==> src/rtl/vga_timing_gen_if.sv <==
// Raster/sync bundle between the timing generator and the screen painter.
interface vga_timing_gen_if;
   logic       pix_tick;
   logic [9:0] pixel_x;
   logic [9:0] pixel_y;
   logic       vid_on;
   logic       line_start;
   logic       frame_start;
   logic       hsync;
   logic       vsync;

   modport master (
      output pix_tick, pixel_x, pixel_y, vid_on,
             line_start, frame_start, hsync, vsync
   );

   modport slave (
      input  pix_tick, pixel_x, pixel_y, vid_on,
             line_start, frame_start, hsync, vsync
   );
endinterface

==> src/rtl/vga_timing_gen.sv <==
// VGA raster timing: pixel-rate divider, x/y counters, visible flag,
// line/frame pulses and active-low syncs delayed to match painter latency.
module vga_timing_gen #(
   parameter int CLK_DIV    = 4,
   parameter int H_VISIBLE  = 640,
   parameter int H_FP       = 16,
   parameter int H_SYNC     = 96,
   parameter int H_BP       = 48,
   parameter int V_VISIBLE  = 480,
   parameter int V_FP       = 10,
   parameter int V_SYNC     = 2,
   parameter int V_BP       = 33,
   parameter int SYNC_DELAY = 2
) (
   input  logic              clk,
   input  logic              rst,
   vga_timing_gen_if.master  vga
);

   localparam int H_TOTAL = H_VISIBLE + H_FP + H_SYNC + H_BP;
   localparam int V_TOTAL = V_VISIBLE + V_FP + V_SYNC + V_BP;

   localparam logic [3:0] DIV_LAST = 4'(CLK_DIV - 1);
   localparam logic [9:0] H_LAST   = 10'(H_TOTAL - 1);
   localparam logic [9:0] V_LAST   = 10'(V_TOTAL - 1);
   localparam logic [9:0] H_VIS    = 10'(H_VISIBLE);
   localparam logic [9:0] V_VIS    = 10'(V_VISIBLE);
   localparam logic [9:0] HS_FIRST = 10'(H_VISIBLE + H_FP);
   localparam logic [9:0] HS_LAST  = 10'(H_VISIBLE + H_FP + H_SYNC - 1);
   localparam logic [9:0] VS_FIRST = 10'(V_VISIBLE + V_FP);
   localparam logic [9:0] VS_LAST  = 10'(V_VISIBLE + V_FP + V_SYNC - 1);

   logic [3:0] div_cnt;
   logic       pix_tick;
   logic [9:0] pixel_x;
   logic [9:0] pixel_y;
   logic [9:0] x_nxt;
   logic [9:0] y_nxt;
   logic       x_wrap;
   logic       y_wrap;
   logic       vid_on;
   logic       line_start;
   logic       frame_start;
   logic       hsync_raw;
   logic       vsync_raw;
   logic       hsync;
   logic       vsync;

   // Pixel-rate divider; the strobe is registered so it is glitch-free for the painter.
   always_ff @(posedge clk or negedge rst) begin
      if (!rst) begin
         div_cnt  <= '0;
         pix_tick <= 1'b0;
      end else begin
         pix_tick <= (div_cnt == DIV_LAST);
         div_cnt  <= (div_cnt == DIV_LAST) ? 4'd0 : div_cnt + 4'd1;
      end
   end

   // Next raster position, so all decoded flags can be registered alongside the counters.
   always_comb begin
      x_wrap = (pixel_x == H_LAST);
      y_wrap = (pixel_y == V_LAST);
      x_nxt  = pixel_x;
      y_nxt  = pixel_y;
      if (pix_tick) begin
         if (x_wrap) begin
            x_nxt = '0;
            y_nxt = y_wrap ? 10'd0 : pixel_y + 10'd1;
         end else begin
            x_nxt = pixel_x + 10'd1;
         end
      end
   end

   // Raster counters plus flags decoded from the next position, keeping them cycle-aligned.
   always_ff @(posedge clk or negedge rst) begin
      if (!rst) begin
         pixel_x     <= '0;
         pixel_y     <= '0;
         vid_on      <= 1'b0;
         line_start  <= 1'b0;
         frame_start <= 1'b0;
         hsync_raw   <= 1'b1;
         vsync_raw   <= 1'b1;
      end else begin
         pixel_x     <= x_nxt;
         pixel_y     <= y_nxt;
         vid_on      <= (x_nxt < H_VIS) && (y_nxt < V_VIS);
         line_start  <= pix_tick && x_wrap;
         frame_start <= pix_tick && x_wrap && y_wrap;
         hsync_raw   <= !((x_nxt >= HS_FIRST) && (x_nxt <= HS_LAST));
         vsync_raw   <= !((y_nxt >= VS_FIRST) && (y_nxt <= VS_LAST));
      end
   end

   generate
      if (SYNC_DELAY == 0) begin : g_no_dly
         assign hsync = hsync_raw;
         assign vsync = vsync_raw;
      end else begin : g_dly
         logic [SYNC_DELAY-1:0] hs_sr;
         logic [SYNC_DELAY-1:0] vs_sr;

         // Sync delay line runs at clk rate so the skew is in clk cycles, not pixels.
         always_ff @(posedge clk or negedge rst) begin
            if (!rst) begin
               hs_sr <= '1;
               vs_sr <= '1;
            end else begin
               hs_sr[0] <= hsync_raw;
               vs_sr[0] <= vsync_raw;
               for (int i = 1; i < SYNC_DELAY; i++) begin
                  hs_sr[i] <= hs_sr[i-1];
                  vs_sr[i] <= vs_sr[i-1];
               end
            end
         end

         assign hsync = hs_sr[SYNC_DELAY-1];
         assign vsync = vs_sr[SYNC_DELAY-1];
      end
   endgenerate

   assign vga.pix_tick    = pix_tick;
   assign vga.pixel_x     = pixel_x;
   assign vga.pixel_y     = pixel_y;
   assign vga.vid_on      = vid_on;
   assign vga.line_start  = line_start;
   assign vga.frame_start = frame_start;
   assign vga.hsync       = hsync;
   assign vga.vsync       = vsync;

endmodule

==> src/flat_wrapper.sv <==
// flat-port wrapper written by rule: the top's interface ports become plain ports
module vga_timing_gen_flat 
#(
   parameter int CLK_DIV    = 4,
   parameter int H_VISIBLE  = 640,
   parameter int H_FP       = 16,
   parameter int H_SYNC     = 96,
   parameter int H_BP       = 48,
   parameter int V_VISIBLE  = 480,
   parameter int V_FP       = 10,
   parameter int V_SYNC     = 2,
   parameter int V_BP       = 33,
   parameter int SYNC_DELAY = 2
)
  (clk, rst, vga_pix_tick, vga_pixel_x, vga_pixel_y, vga_vid_on, vga_line_start, vga_frame_start, vga_hsync, vga_vsync);
  vga_timing_gen_if vga_i ();
  input  logic clk;
  input  logic rst;
  output wire logic [$bits(vga_i.pix_tick)-1:0] vga_pix_tick;
  output wire logic [$bits(vga_i.pixel_x)-1:0] vga_pixel_x;
  output wire logic [$bits(vga_i.pixel_y)-1:0] vga_pixel_y;
  output wire logic [$bits(vga_i.vid_on)-1:0] vga_vid_on;
  output wire logic [$bits(vga_i.line_start)-1:0] vga_line_start;
  output wire logic [$bits(vga_i.frame_start)-1:0] vga_frame_start;
  output wire logic [$bits(vga_i.hsync)-1:0] vga_hsync;
  output wire logic [$bits(vga_i.vsync)-1:0] vga_vsync;
  assign vga_pix_tick = vga_i.pix_tick;
  assign vga_pixel_x = vga_i.pixel_x;
  assign vga_pixel_y = vga_i.pixel_y;
  assign vga_vid_on = vga_i.vid_on;
  assign vga_line_start = vga_i.line_start;
  assign vga_frame_start = vga_i.frame_start;
  assign vga_hsync = vga_i.hsync;
  assign vga_vsync = vga_i.vsync;
  vga_timing_gen #(.CLK_DIV(CLK_DIV), .H_VISIBLE(H_VISIBLE), .H_FP(H_FP), .H_SYNC(H_SYNC), .H_BP(H_BP), .V_VISIBLE(V_VISIBLE), .V_FP(V_FP), .V_SYNC(V_SYNC), .V_BP(V_BP), .SYNC_DELAY(SYNC_DELAY)) u_core (.clk(clk), .rst(rst), .vga(vga_i));
endmodule
==> config.mk <==
export PLATFORM = asap7
export DESIGN_NAME = vga_timing_gen_flat
export DESIGN_NICKNAME = d
export VERILOG_FILES = /design/src/rtl/vga_timing_gen_if.sv /design/src/rtl/vga_timing_gen.sv /design/src/flat_wrapper.sv
export SDC_FILE = /design/constraint.sdc
export NUM_CORES = 1
export LEC_CHECK = 0
export BUFFER_PORTS_ARGS = -buffer_cell BUFx3_ASAP7_75t_R
export CAP_MARGIN = 15
export CELL_PAD_IN_SITES_DETAIL_PLACEMENT = 0
export CELL_PAD_IN_SITES_GLOBAL_PLACEMENT = 1
export CORE_ASPECT_RATIO = 0.6
export CORE_UTILIZATION = 25
export CORNER = WC
export DETAILED_ROUTE_END_ITERATION = 6
export PLACE_DENSITY_LB_ADDON = 0.1
export SLEW_MARGIN = 20
export SYNTH_ARGS = -nofsm -noshare
export SYNTH_HDL_FRONTEND = slang
export SYNTH_SLANG_ARGS = --single-unit
==> constraint.sdc <==
# times in ps, capacitances in fF
create_clock -name clk -period 610 [get_ports clk]
set_input_delay 152.5 -clock clk [delete_from_list [all_inputs] [get_ports clk]]
set_output_delay 152.5 -clock clk [all_outputs]
set_load 5 [all_outputs]
After elaboration in Yosys (flattened, before gate mapping). Index checks and enable logic that the tools add are counted.

Bits in registers: 34. Output and inout bits: 26. Bits of input ports: 2. Logic and storage cells: 36.

Equality and inequality tests: 3. Reduce and logical (&&, ||, !) cells: 7. $add $sub $neg: 3. Mux-type cells: 6. $lt $le $gt $ge: 6.

Operator list (number): $mux W10 (5); $add A10 B1 Y10 const B (2); $eq A10 B10 Y1 const B (2); $ge A10 B10 Y1 const B (1); $ge A10 B9 Y1 const B (1); $le A10 B10 Y1 const B (1); $le A10 B9 Y1 const B (1); $lt A10 B10 Y1 const B (1); $lt A10 B9 Y1 const B (1); $logic_and A1 B1 Y1 (5); $add A4 B1 Y4 const B (1); $eq A4 B2 Y1 const B (1); $mux W4 (1); $logic_not A1 Y1 (2).

Depth between registers and ports, before layout. Gate-level depths: netlist of run 1.

Depth after elaboration: 7. Mapped depth: 8. Gate-level depth less buffers: 7.

Least setup slack after synthesis of run 1. Ideal clock, no wire load.

Path type: flip-flop to flip-flop. Start point: reg u_core.pixel_x[0] (netlist: u_core.vga.pixel_x[0]). End point: reg u_core.vid_on (netlist: u_core.vga.vid_on). Buffers on the path: 1. Cell stages (with the launch flop): 7. Clock period less this slack: 464.2 ps. Path slack: 145.8 ps. Arrival: 428.0 ps. Cell sequence: DFFASRHQNx1 OR5x1 BUFx6f OR5x1 XNOR2x1 NAND3x1 AND4x1.

Word-level cells in the longest chain between the ends: 5.

RTL lines: from (decl) (line vga_timing_gen.sv:35) `logic [9:0] pixel_x;`; from (signal assigned) (line vga_timing_gen.sv:87) `pixel_x <= x_nxt;`; $add A10 B1 Y10 or $eq A10 B10 Y1 (tied branches) (line vga_timing_gen.sv:71, vga_timing_gen.sv:62); $mux W10 (line vga_timing_gen.sv:67) `if (x_wrap) begin`; $mux W10 (line vga_timing_gen.sv:66) `if (pix_tick) begin`; $lt A10 B10 Y1 or $lt A10 B9 Y1 (tied branches) (line vga_timing_gen.sv:89) `vid_on <= (x_nxt < H_VIS) && (y_nxt < V_VIS);`; $logic_and A1 B1 Y1 (*) (line vga_timing_gen.sv:89); to (signal assigned) (line vga_timing_gen.sv:89); to (decl) (line vga_timing_gen.sv:41) `logic vid_on;`.

Mark *: on every way between the ends. The rest lies on a longest branch, timed or not.

Worst setup path after layout of run 1. Same ends and word-level chain as after synthesis.

==> results by group, run 1 <==
Outcome
  • Status: finished, final reports clean

Cells and area
  • Non-filler cells, final: between 200 and 300
  • # diodes: 0
  • Share of layout cells above drive strength 1: 31.8%
  • Area Overhead vs Synth: 25.5%
  • Nets@finish: 212
  • Fillers: 440

STA
  • Post-route setup TNS: 0 ps
  • Fmax: 1920 MHz
  • Setup Skew: between 4 and 5 ps
  • Period Utilization, post-route: between 80% and 90%
  • Fin crit period: 521 ps
  • Slew HR: a little over two fifths
  • RSZ-0062 raised after global routing: no
  • Slew Limit Fails: 0
  • Final setup viols: 0
  • Measured slew at the worst slew-check pin: 181 ps
  • Final Hold Viols: 0

Place
  • Placed cell count: 257
  • Port bufs: 27
  • DP Wirelength: 332 µm
  • RD Place Congestion: around 0.54

Pwr
  • Pwr dens: 2540 nW/µm²
  • Net switching power: 0.0000191 W
  • P_int: 0.0000553 W
  • Comb pwr share: 3.4%
  • Clock power share: 52.7%
  • Sequential share of power: 43.9%
  • Leakage: 353 nW
  • Sw Ratio: 25.6%
  • Maximum VDD drop: ~900 µV

Floorplan
  • Cell Rows: 27
  • I/O Pins: 28
  • Core box area: 90.9 µm²
  • Die Width: around 15 µm
  • Die ar.: between 100 and 150 µm²
  • Die Ht: 9.51 µm
  • Starting Density: 25.8%

GRT
  • GRT Residual Overflow: 0
  • Vias in the first global route: between 1k and 1.5k
  • GRT Total Usage: 4.23%
  • Largest net degree at the start of global routing: 35
  • First-pass GRT wire length: between 700 and 800 µm

Setup path
  • CP delay by family, top: simple AND/OR/NAND/NOR gates
  • CP peak stage delay: 116 ps
  • CP most frequent cell: NAND2x1
  • Crit-path cells: OR5x1 > OR3x1 > INVx8 > NAND2x1 > NAND2x1 > AND4x1
  • CP bufs+invs: 1
  • Setup crit end kind: flop
  • Setup crit start: u_core.vga.pixel_x[0]$_DFF_PN0_
  • Worst EP required: 658 ps
  • Worst setup SP type: flop
  • Critical-path maximum fanout: 10
  • Reg2Reg Depth: 6
  • Setup CP Type: flop to flop
  • R2R Setup Slk: around 90 ps
  • Slowest CP cell: OR3x1
  • Worst setup endpoint: u_core.vga.vid_on$_DFF_PN0_
  • CP Depth: 6
  • Critical R2R Capture: u_core.vga.vid_on$_DFF_PN0_
  • FF-to-FF Start: u_core.vga.pixel_x[0]$_DFF_PN0_
  • Crit path DAT: between 500 and 600 ps

Clock tree
  • Num CTS Buffers: 5
  • CTS tree: built
  • Maximum root-to-sink buffer count: 2
  • CTS resizes: 0
  • Worst-path clk slew: 31 ps
  • # hold bufs at CTS: 0
  • Setup bufs post-CTS: 0
  • Number of H-tree levels: 2
  • Worst skew pair latency: 78 ps
  • CTS Sinks: 34
  • Root buffer cell: BUFx4

Route
  • Routed len/inst: 1.63 µm
  • Final wirelength: 433 µm
  • Drt drc: 0
  • First DRT Iteration DRCs: 44
  • Drt pass-1 iters: 3
  • M4 Routed Length: 26 µm
  • Wire length on M3: 177 µm
  • Routed vias: between 1k and 1.5k
  • Wl on M2: 213 µm
  • Via density: 5.48
  • Antenna Nets Post-Route: 0

Synth
  • Top cells by count, synth: DFFASRHQNx1, INVx1, XNOR2x2
  • Yosys warnings: 1
  • Cells after synthesis: 146
  • Synth cell types: 27
  • Synth top area share: 54.9%
  • Mapped Area: 23.5 µm²
  • Avg Cell Area, Syn: 0.161 µm²
  • Yosys reg bits: 34
  • Leading area contributor after synthesis: DFFASRHQNx1
  • Top FF cell, synth: DFFASRHQNx1
  • Largest cells by area after synthesis: DFFASRHQNx1, XNOR2x2, INVx1, OR3x1, XNOR2x1
  • Most common cell in the synthesized netlist: DFFASRHQNx1
  • Synth async-reset ratio: 100%
  • Sequential area share after synthesis: between 50% and 60%

Run
  • MaxCap Viol Count: 0

Worst hold path
  • Hold path depth: 1
  • Hold Path Class: flop to flop
## kinds of logic after synthesis
| kind of cell | share of synthesized area (%) |
|---|---|
| and+or+nand+nor | 20.1 |
| buffers and inverters | 8.88 |
| DFF | 54.9 |
| xor gates and xnor gates | 12.5 |
| AOI/OAI and AO/OA | 3.35 |
| other | 0.186 |
## power groups by stage
stage               Combinational (W)  Clock [W]  Sequential (W)
floorplan                  0.00000126          0       0.0000338
global route               0.00000282  0.0000423       0.0000328
detailed placement         0.00000253          0       0.0000337
global placement           0.00000251          0       0.0000337
finish                     0.00000254  0.0000394       0.0000328
CTS                        0.00000253  0.0000405       0.0000328
## cell usage in the layout, fill, tap and decap left out, types with 5 or more instances in the layout
cell / n
DFFASRHQNx1: 34
TIEHIx1: 34
INVx1: 32
BUFx3: 27
XNOR2x2: 11
OR3x1: 10
BUFx4: 5
## final cells by class
class                   instances  area, µm²  area share [%]
flip-flops and latches         34       12.9            43.8
multi-input cells              72       8.46            28.7
repair buffers                 27       2.36            8.02
inverters                      36       1.72            5.84
well taps                      54       1.57            5.35
tie cells                      34       1.49            5.05
clock buffers                   8      0.962            3.27
## worst min-delay path by stage
stage	start	end	slack (ps)
after floorplan	u_core.hsync_raw$_DFF_PN1_	u_core.g_dly.hs_sr[0]$_DFF_PN1_	67
after global placement	u_core.hsync_raw$_DFF_PN1_	u_core.g_dly.hs_sr[0]$_DFF_PN1_	67
after detailed placement	u_core.g_dly.hs_sr[0]$_DFF_PN1_	u_core.g_dly.hs_sr[1]$_DFF_PN1_	68
after CTS	u_core.g_dly.hs_sr[0]$_DFF_PN1_	u_core.g_dly.hs_sr[1]$_DFF_PN1_	68
after global routing	u_core.g_dly.vs_sr[0]$_DFF_PN1_	u_core.g_dly.vs_sr[1]$_DFF_PN1_	70
final	u_core.g_dly.vs_sr[0]$_DFF_PN1_	u_core.g_dly.vs_sr[1]$_DFF_PN1_	67
## sequential cells by signal, indices dropped and copies added, names as in the netlist
register	flops
u_core.vga.frame_start	1
u_core.vga.vid_on	1
u_core.g_dly.hs_sr	2
u_core.vga.pixel_x	10
u_core.hsync_raw	1
u_core.g_dly.vs_sr	2
u_core.vga.line_start	1
u_core.vga.pixel_y	10
u_core.vsync_raw	1
u_core.div_cnt	4
u_core.vga.pix_tick	1
## through the flow
step | area, µm² | utilization (%) | hold WS (ps) | total power (W) | setup WS, ps
after floorplan | 24.9 | - | 67.2 | 0.0000350 | 146
after global placement | 28.5 | 31.3 | 67.2 | 0.0000363 | 97.4
after detailed placement | 28.5 | 31.3 | 68.4 | 0.0000363 | 89.9
after CTS | 29.5 | 32.4 | 68.1 | 0.0000759 | 85.4
after global routing | 29.5 | 32.4 | 70.1 | 0.0000779 | 67.2
final | 29.5 | 32.4 | 66.7 | 0.0000748 | 88.6
## worst register-to-register path, delay by kind of cell, from the launching register on
| kind | cells | stage delay (ps) |
|---|---|---|
| simple gates | 5 | 349 |
| flops | 1 | 112 |
| buf+inv | 1 | 30 |
## layer usage
layer | GRT usage [%] | vias up | part of all wire, %
M7 | 0 | - | 0
M4 | 2.03 | 25 | 6.0
M3 | 6.66 | 56 | 41
M6 | 0 | 0 | 0
M2 | 10.5 | 832 | 49
M5 | 1.73 | 0 | 3.7
M1 | - | 538 | -
No activity file was read; power rests on OpenSTA's default activity.
==> run 2, diff against run 1 <==
--- a/config.mk
+++ b/config.mk
@@ -10,8 +10,9 @@
 export CELL_PAD_IN_SITES_DETAIL_PLACEMENT = 0
 export CELL_PAD_IN_SITES_GLOBAL_PLACEMENT = 1
 export CORE_ASPECT_RATIO = 0.6
-export CORE_UTILIZATION = 25
+export CORE_UTILIZATION = 46
 export CORNER = WC
+export CTS_CLUSTER_DIAMETER = 8
 export DETAILED_ROUTE_END_ITERATION = 6
 export PLACE_DENSITY_LB_ADDON = 0.1
 export SLEW_MARGIN = 20
==> run 2 against run 1 <==
Power is 19% lower. Final cell count decreased by 6.0%. Hold slack worse by 1.7 ps. Non-clock buffer count unchanged. Sequential cell count unchanged. Critical path depth is the same. Final area decreased by 2.8%. Register-to-register slack better by 5 ps. Routed wire length down 15%. Maximum frequency is 0.97% higher. Via count decreased by 3.4%. Global-route usage grew 1.7 points. Critical endpoint is now u_core.vsync_raw$_DFF_PN1_. Largest power group is now sequential cells.
==> results by group, run 2 (synthesis gave the netlist of run 1 again) <==
STA
  • Slew Limit Fails: 0 (unchanged)
  • Measured slew at the worst slew-check pin: 177 ps (-4.71 ps)
  • Period Utilization, post-route: 84.7% (-0.82 points)
  • Post-route setup TNS: 0 ps (unchanged)
  • Final Hold Viols: 0 (unchanged)
  • RSZ-0062 raised after global routing: no
  • Setup Skew: 6.60 ps (+2.33 ps)
  • Final setup viols: 0 (unchanged)
  • Slew HR: 44.8% (+1.5 points)
  • Fmax: 1940 MHz (+0.97%)
  • Fin crit period: 516 ps (-5.00 ps)

Clock tree
  • CTS tree: built
  • Number of H-tree levels: 2 (unchanged)
  • CTS resizes: 0 (unchanged)
  • # hold bufs at CTS: 0 (unchanged)
  • Worst-path clk slew: 42 ps (+11 ps)
  • Worst skew pair latency: 73 ps (-5 ps)
  • Setup bufs post-CTS: 0 (unchanged)
  • Maximum root-to-sink buffer count: 2 (unchanged)
  • CTS Sinks: 34 (unchanged)
  • Num CTS Buffers: 5 (unchanged)
  • Root buffer cell: BUFx2

Setup path
  • FF-to-FF Start: u_core.vga.pixel_x[0]$_DFF_PN0_
  • Critical-path maximum fanout: 10 (unchanged)
  • Worst setup SP type: flop
  • Crit path DAT: 584 ps (+14 ps)
  • Setup crit start: u_core.vga.pixel_x[0]$_DFF_PN0_
  • Setup CP Type: flop to flop
  • Worst EP required: 678 ps (+19 ps)
  • Setup crit end kind: flop

Worst hold path
  • HP Start: u_core.g_dly.vs_sr[0]$_DFF_PN1_
  • Hold Path Class: flop to flop

Cells and area
  • Multi-input logic area: 8.46 µm² (unchanged)
  • Commonest cells after routing, fill and taps aside: DFFASRHQNx1, TIEHIx1, INVx1, BUFx3, XNOR2x2
  • Register area: 12.9 µm² (unchanged)
  • Post-Route Utilization: 57.7% (+25 points)
  • Area Overhead vs Synth: 21.9%
  • Nets@finish: 212 (unchanged)
  • Top Registers: u_core.vga.pixel_x (10), u_core.vga.pixel_y (10), u_core.div_cnt (4)
  • # diodes: 0 (unchanged)
  • Share of layout cells above drive strength 1: 31.1% (-0.65 points)
  • Fillers: 286 (-35%)

Route
  • Final wirelength: 370 µm (-15%)
  • First DRT Iteration DRCs: 34 (-23%)
  • Via density: 5.63 (+2.8%)
  • Routed vias: 1402 (-3.4%)
  • Antenna Nets Post-Route: 0 (unchanged)
  • Drt pass-1 iters: 4 (+1)
  • Drt drc: 0 (unchanged)
  • Routed len/inst: 1.49 µm (-9.1%)

Floorplan
  • Starting Density: 47.4% (+22 points)
  • Core box area: 49.6 µm² (-45%)
  • I/O Pins: 28 (unchanged)
  • Die Ht: 7.53 µm (-21%)
  • Die Width: 11.2 µm (-23%)
  • Die ar.: 84.5 µm² (-39%)
  • Cell Rows: 20 (-26%)

GRT
  • First-pass GRT wire length: 636 µm (-9.8%)
  • Largest net degree at the start of global routing: 35 (unchanged)
  • GRT Total Usage: 5.92% (+1.7 points)
  • GRT Residual Overflow: 0 (unchanged)
  • Vias in the first global route: 1353 (-1.8%)

Pwr
  • Pwr dens: 2130 nW/µm² (-16%)
  • Net switching power: 0.0000170 W (-11%)
  • P_int: 0.0000436 W (-21%)
  • Sw Ratio: 27.9% (+2.4 points)
  • Maximum VDD drop: 872 µV (-2.6%)
  • Leakage: 344 nW (-2.5%)
  • Comb pwr share: 4.1% (+0.7 points)
  • Clock power share: 42.3% (-10 points)
  • Sequential share of power: 53.6% (+9.7 points)

Outcome
  • Status: finished, final reports clean

Place
  • DP Wirelength: 295 µm (-11%)
  • Port bufs: 27 (unchanged)
  • RD Place Congestion: 0.587 (+8.8%)

Run
  • MaxCap Viol Count: 0 (unchanged)
==> run 2: changes by cell type in the layout (fill, tap and decap cells not counted) <==
cell    previous run  this run
BUFx10             1         0
BUFx2              1         5
BUFx4              5         0
==> run 2: area by class of cell <==
type,instances,share of cell area (%)
Clock buffer,6,1.88
Multi-Input combinational cell,72,29.5
Inverter,36,6.01
Sequential cell,34,45.0
Tie cell,34,5.20
Tap cell,40,4.08
Timing Repair Buffer,27,8.25
==> run 2: power groups by stage <==
stage | registers [W] | clock network [W] | logic (W)
after global routing | 0.0000326 | 0.0000279 | 0.00000277
after floorplan | 0.0000338 | 0 | 0.00000126
final | 0.0000327 | 0.0000258 | 0.00000248
after global placement | 0.0000337 | 0 | 0.00000246
after detailed placement | 0.0000337 | 0 | 0.00000247
after CTS | 0.0000327 | 0.0000264 | 0.00000247
==> run 2: through the flow <==
| stage | setup slack, ps | hold WS (ps) | cells | instance area [µm²] | total power, W |
|---|---|---|---|---|---|
| CTS | 94.1 | 64.4 | 249 | 28.6 | 0.0000615 |
| finish | 93.6 | 65.0 | 249 | 28.6 | 0.0000609 |
| floorplan | 146 | 67.2 | 179 | 24.9 | 0.0000350 |
| global route | 78.1 | 66.2 | 249 | 28.6 | 0.0000633 |
| global placement | 106 | 67.8 | 243 | 28.1 | 0.0000362 |
| detailed placement | 99.9 | 69.1 | 243 | 28.1 | 0.0000362 |
==> run 2: worst paths after layout <==
| check | to | slack (ps) | depth (start not counted) |
|---|---|---|---|
| hold reg to reg | u_core.g_dly.vs_sr[1]$_DFF_PN1_ | 65 | 1 |
| max in group asynchronous | u_core.g_dly.hs_sr[0]$_DFF_PN1_ | 428 | 1 |
| min in group asynchronous | u_core.vga.pixel_y[8]$_DFF_PN0_ | 93 | 1 |
| hold / removal | u_core.g_dly.vs_sr[1]$_DFF_PN1_ | 65 | 1 |
| setup / recovery | u_core.vsync_raw$_DFF_PN1_ | 94 | 6 |
| setup reg to reg | u_core.vsync_raw$_DFF_PN1_ | 94 | 6 |
==> run 2: critical path, cell delays in order (launching register included) <==
cell	delay [ps]
DFFASRHQNx1	116
OR5x1	114
OR3x1	114
INVx8	28
NAND2x2	17
XNOR2x1	33
OR5x2	86
==> run 2: layer usage <==
metal  wire length [µm]  track usage (%)
M2                  165             15.5
M3                  158             9.35
M4                   30             2.80
M5                   15             2.05
M6                    0                0
M7                    0                0
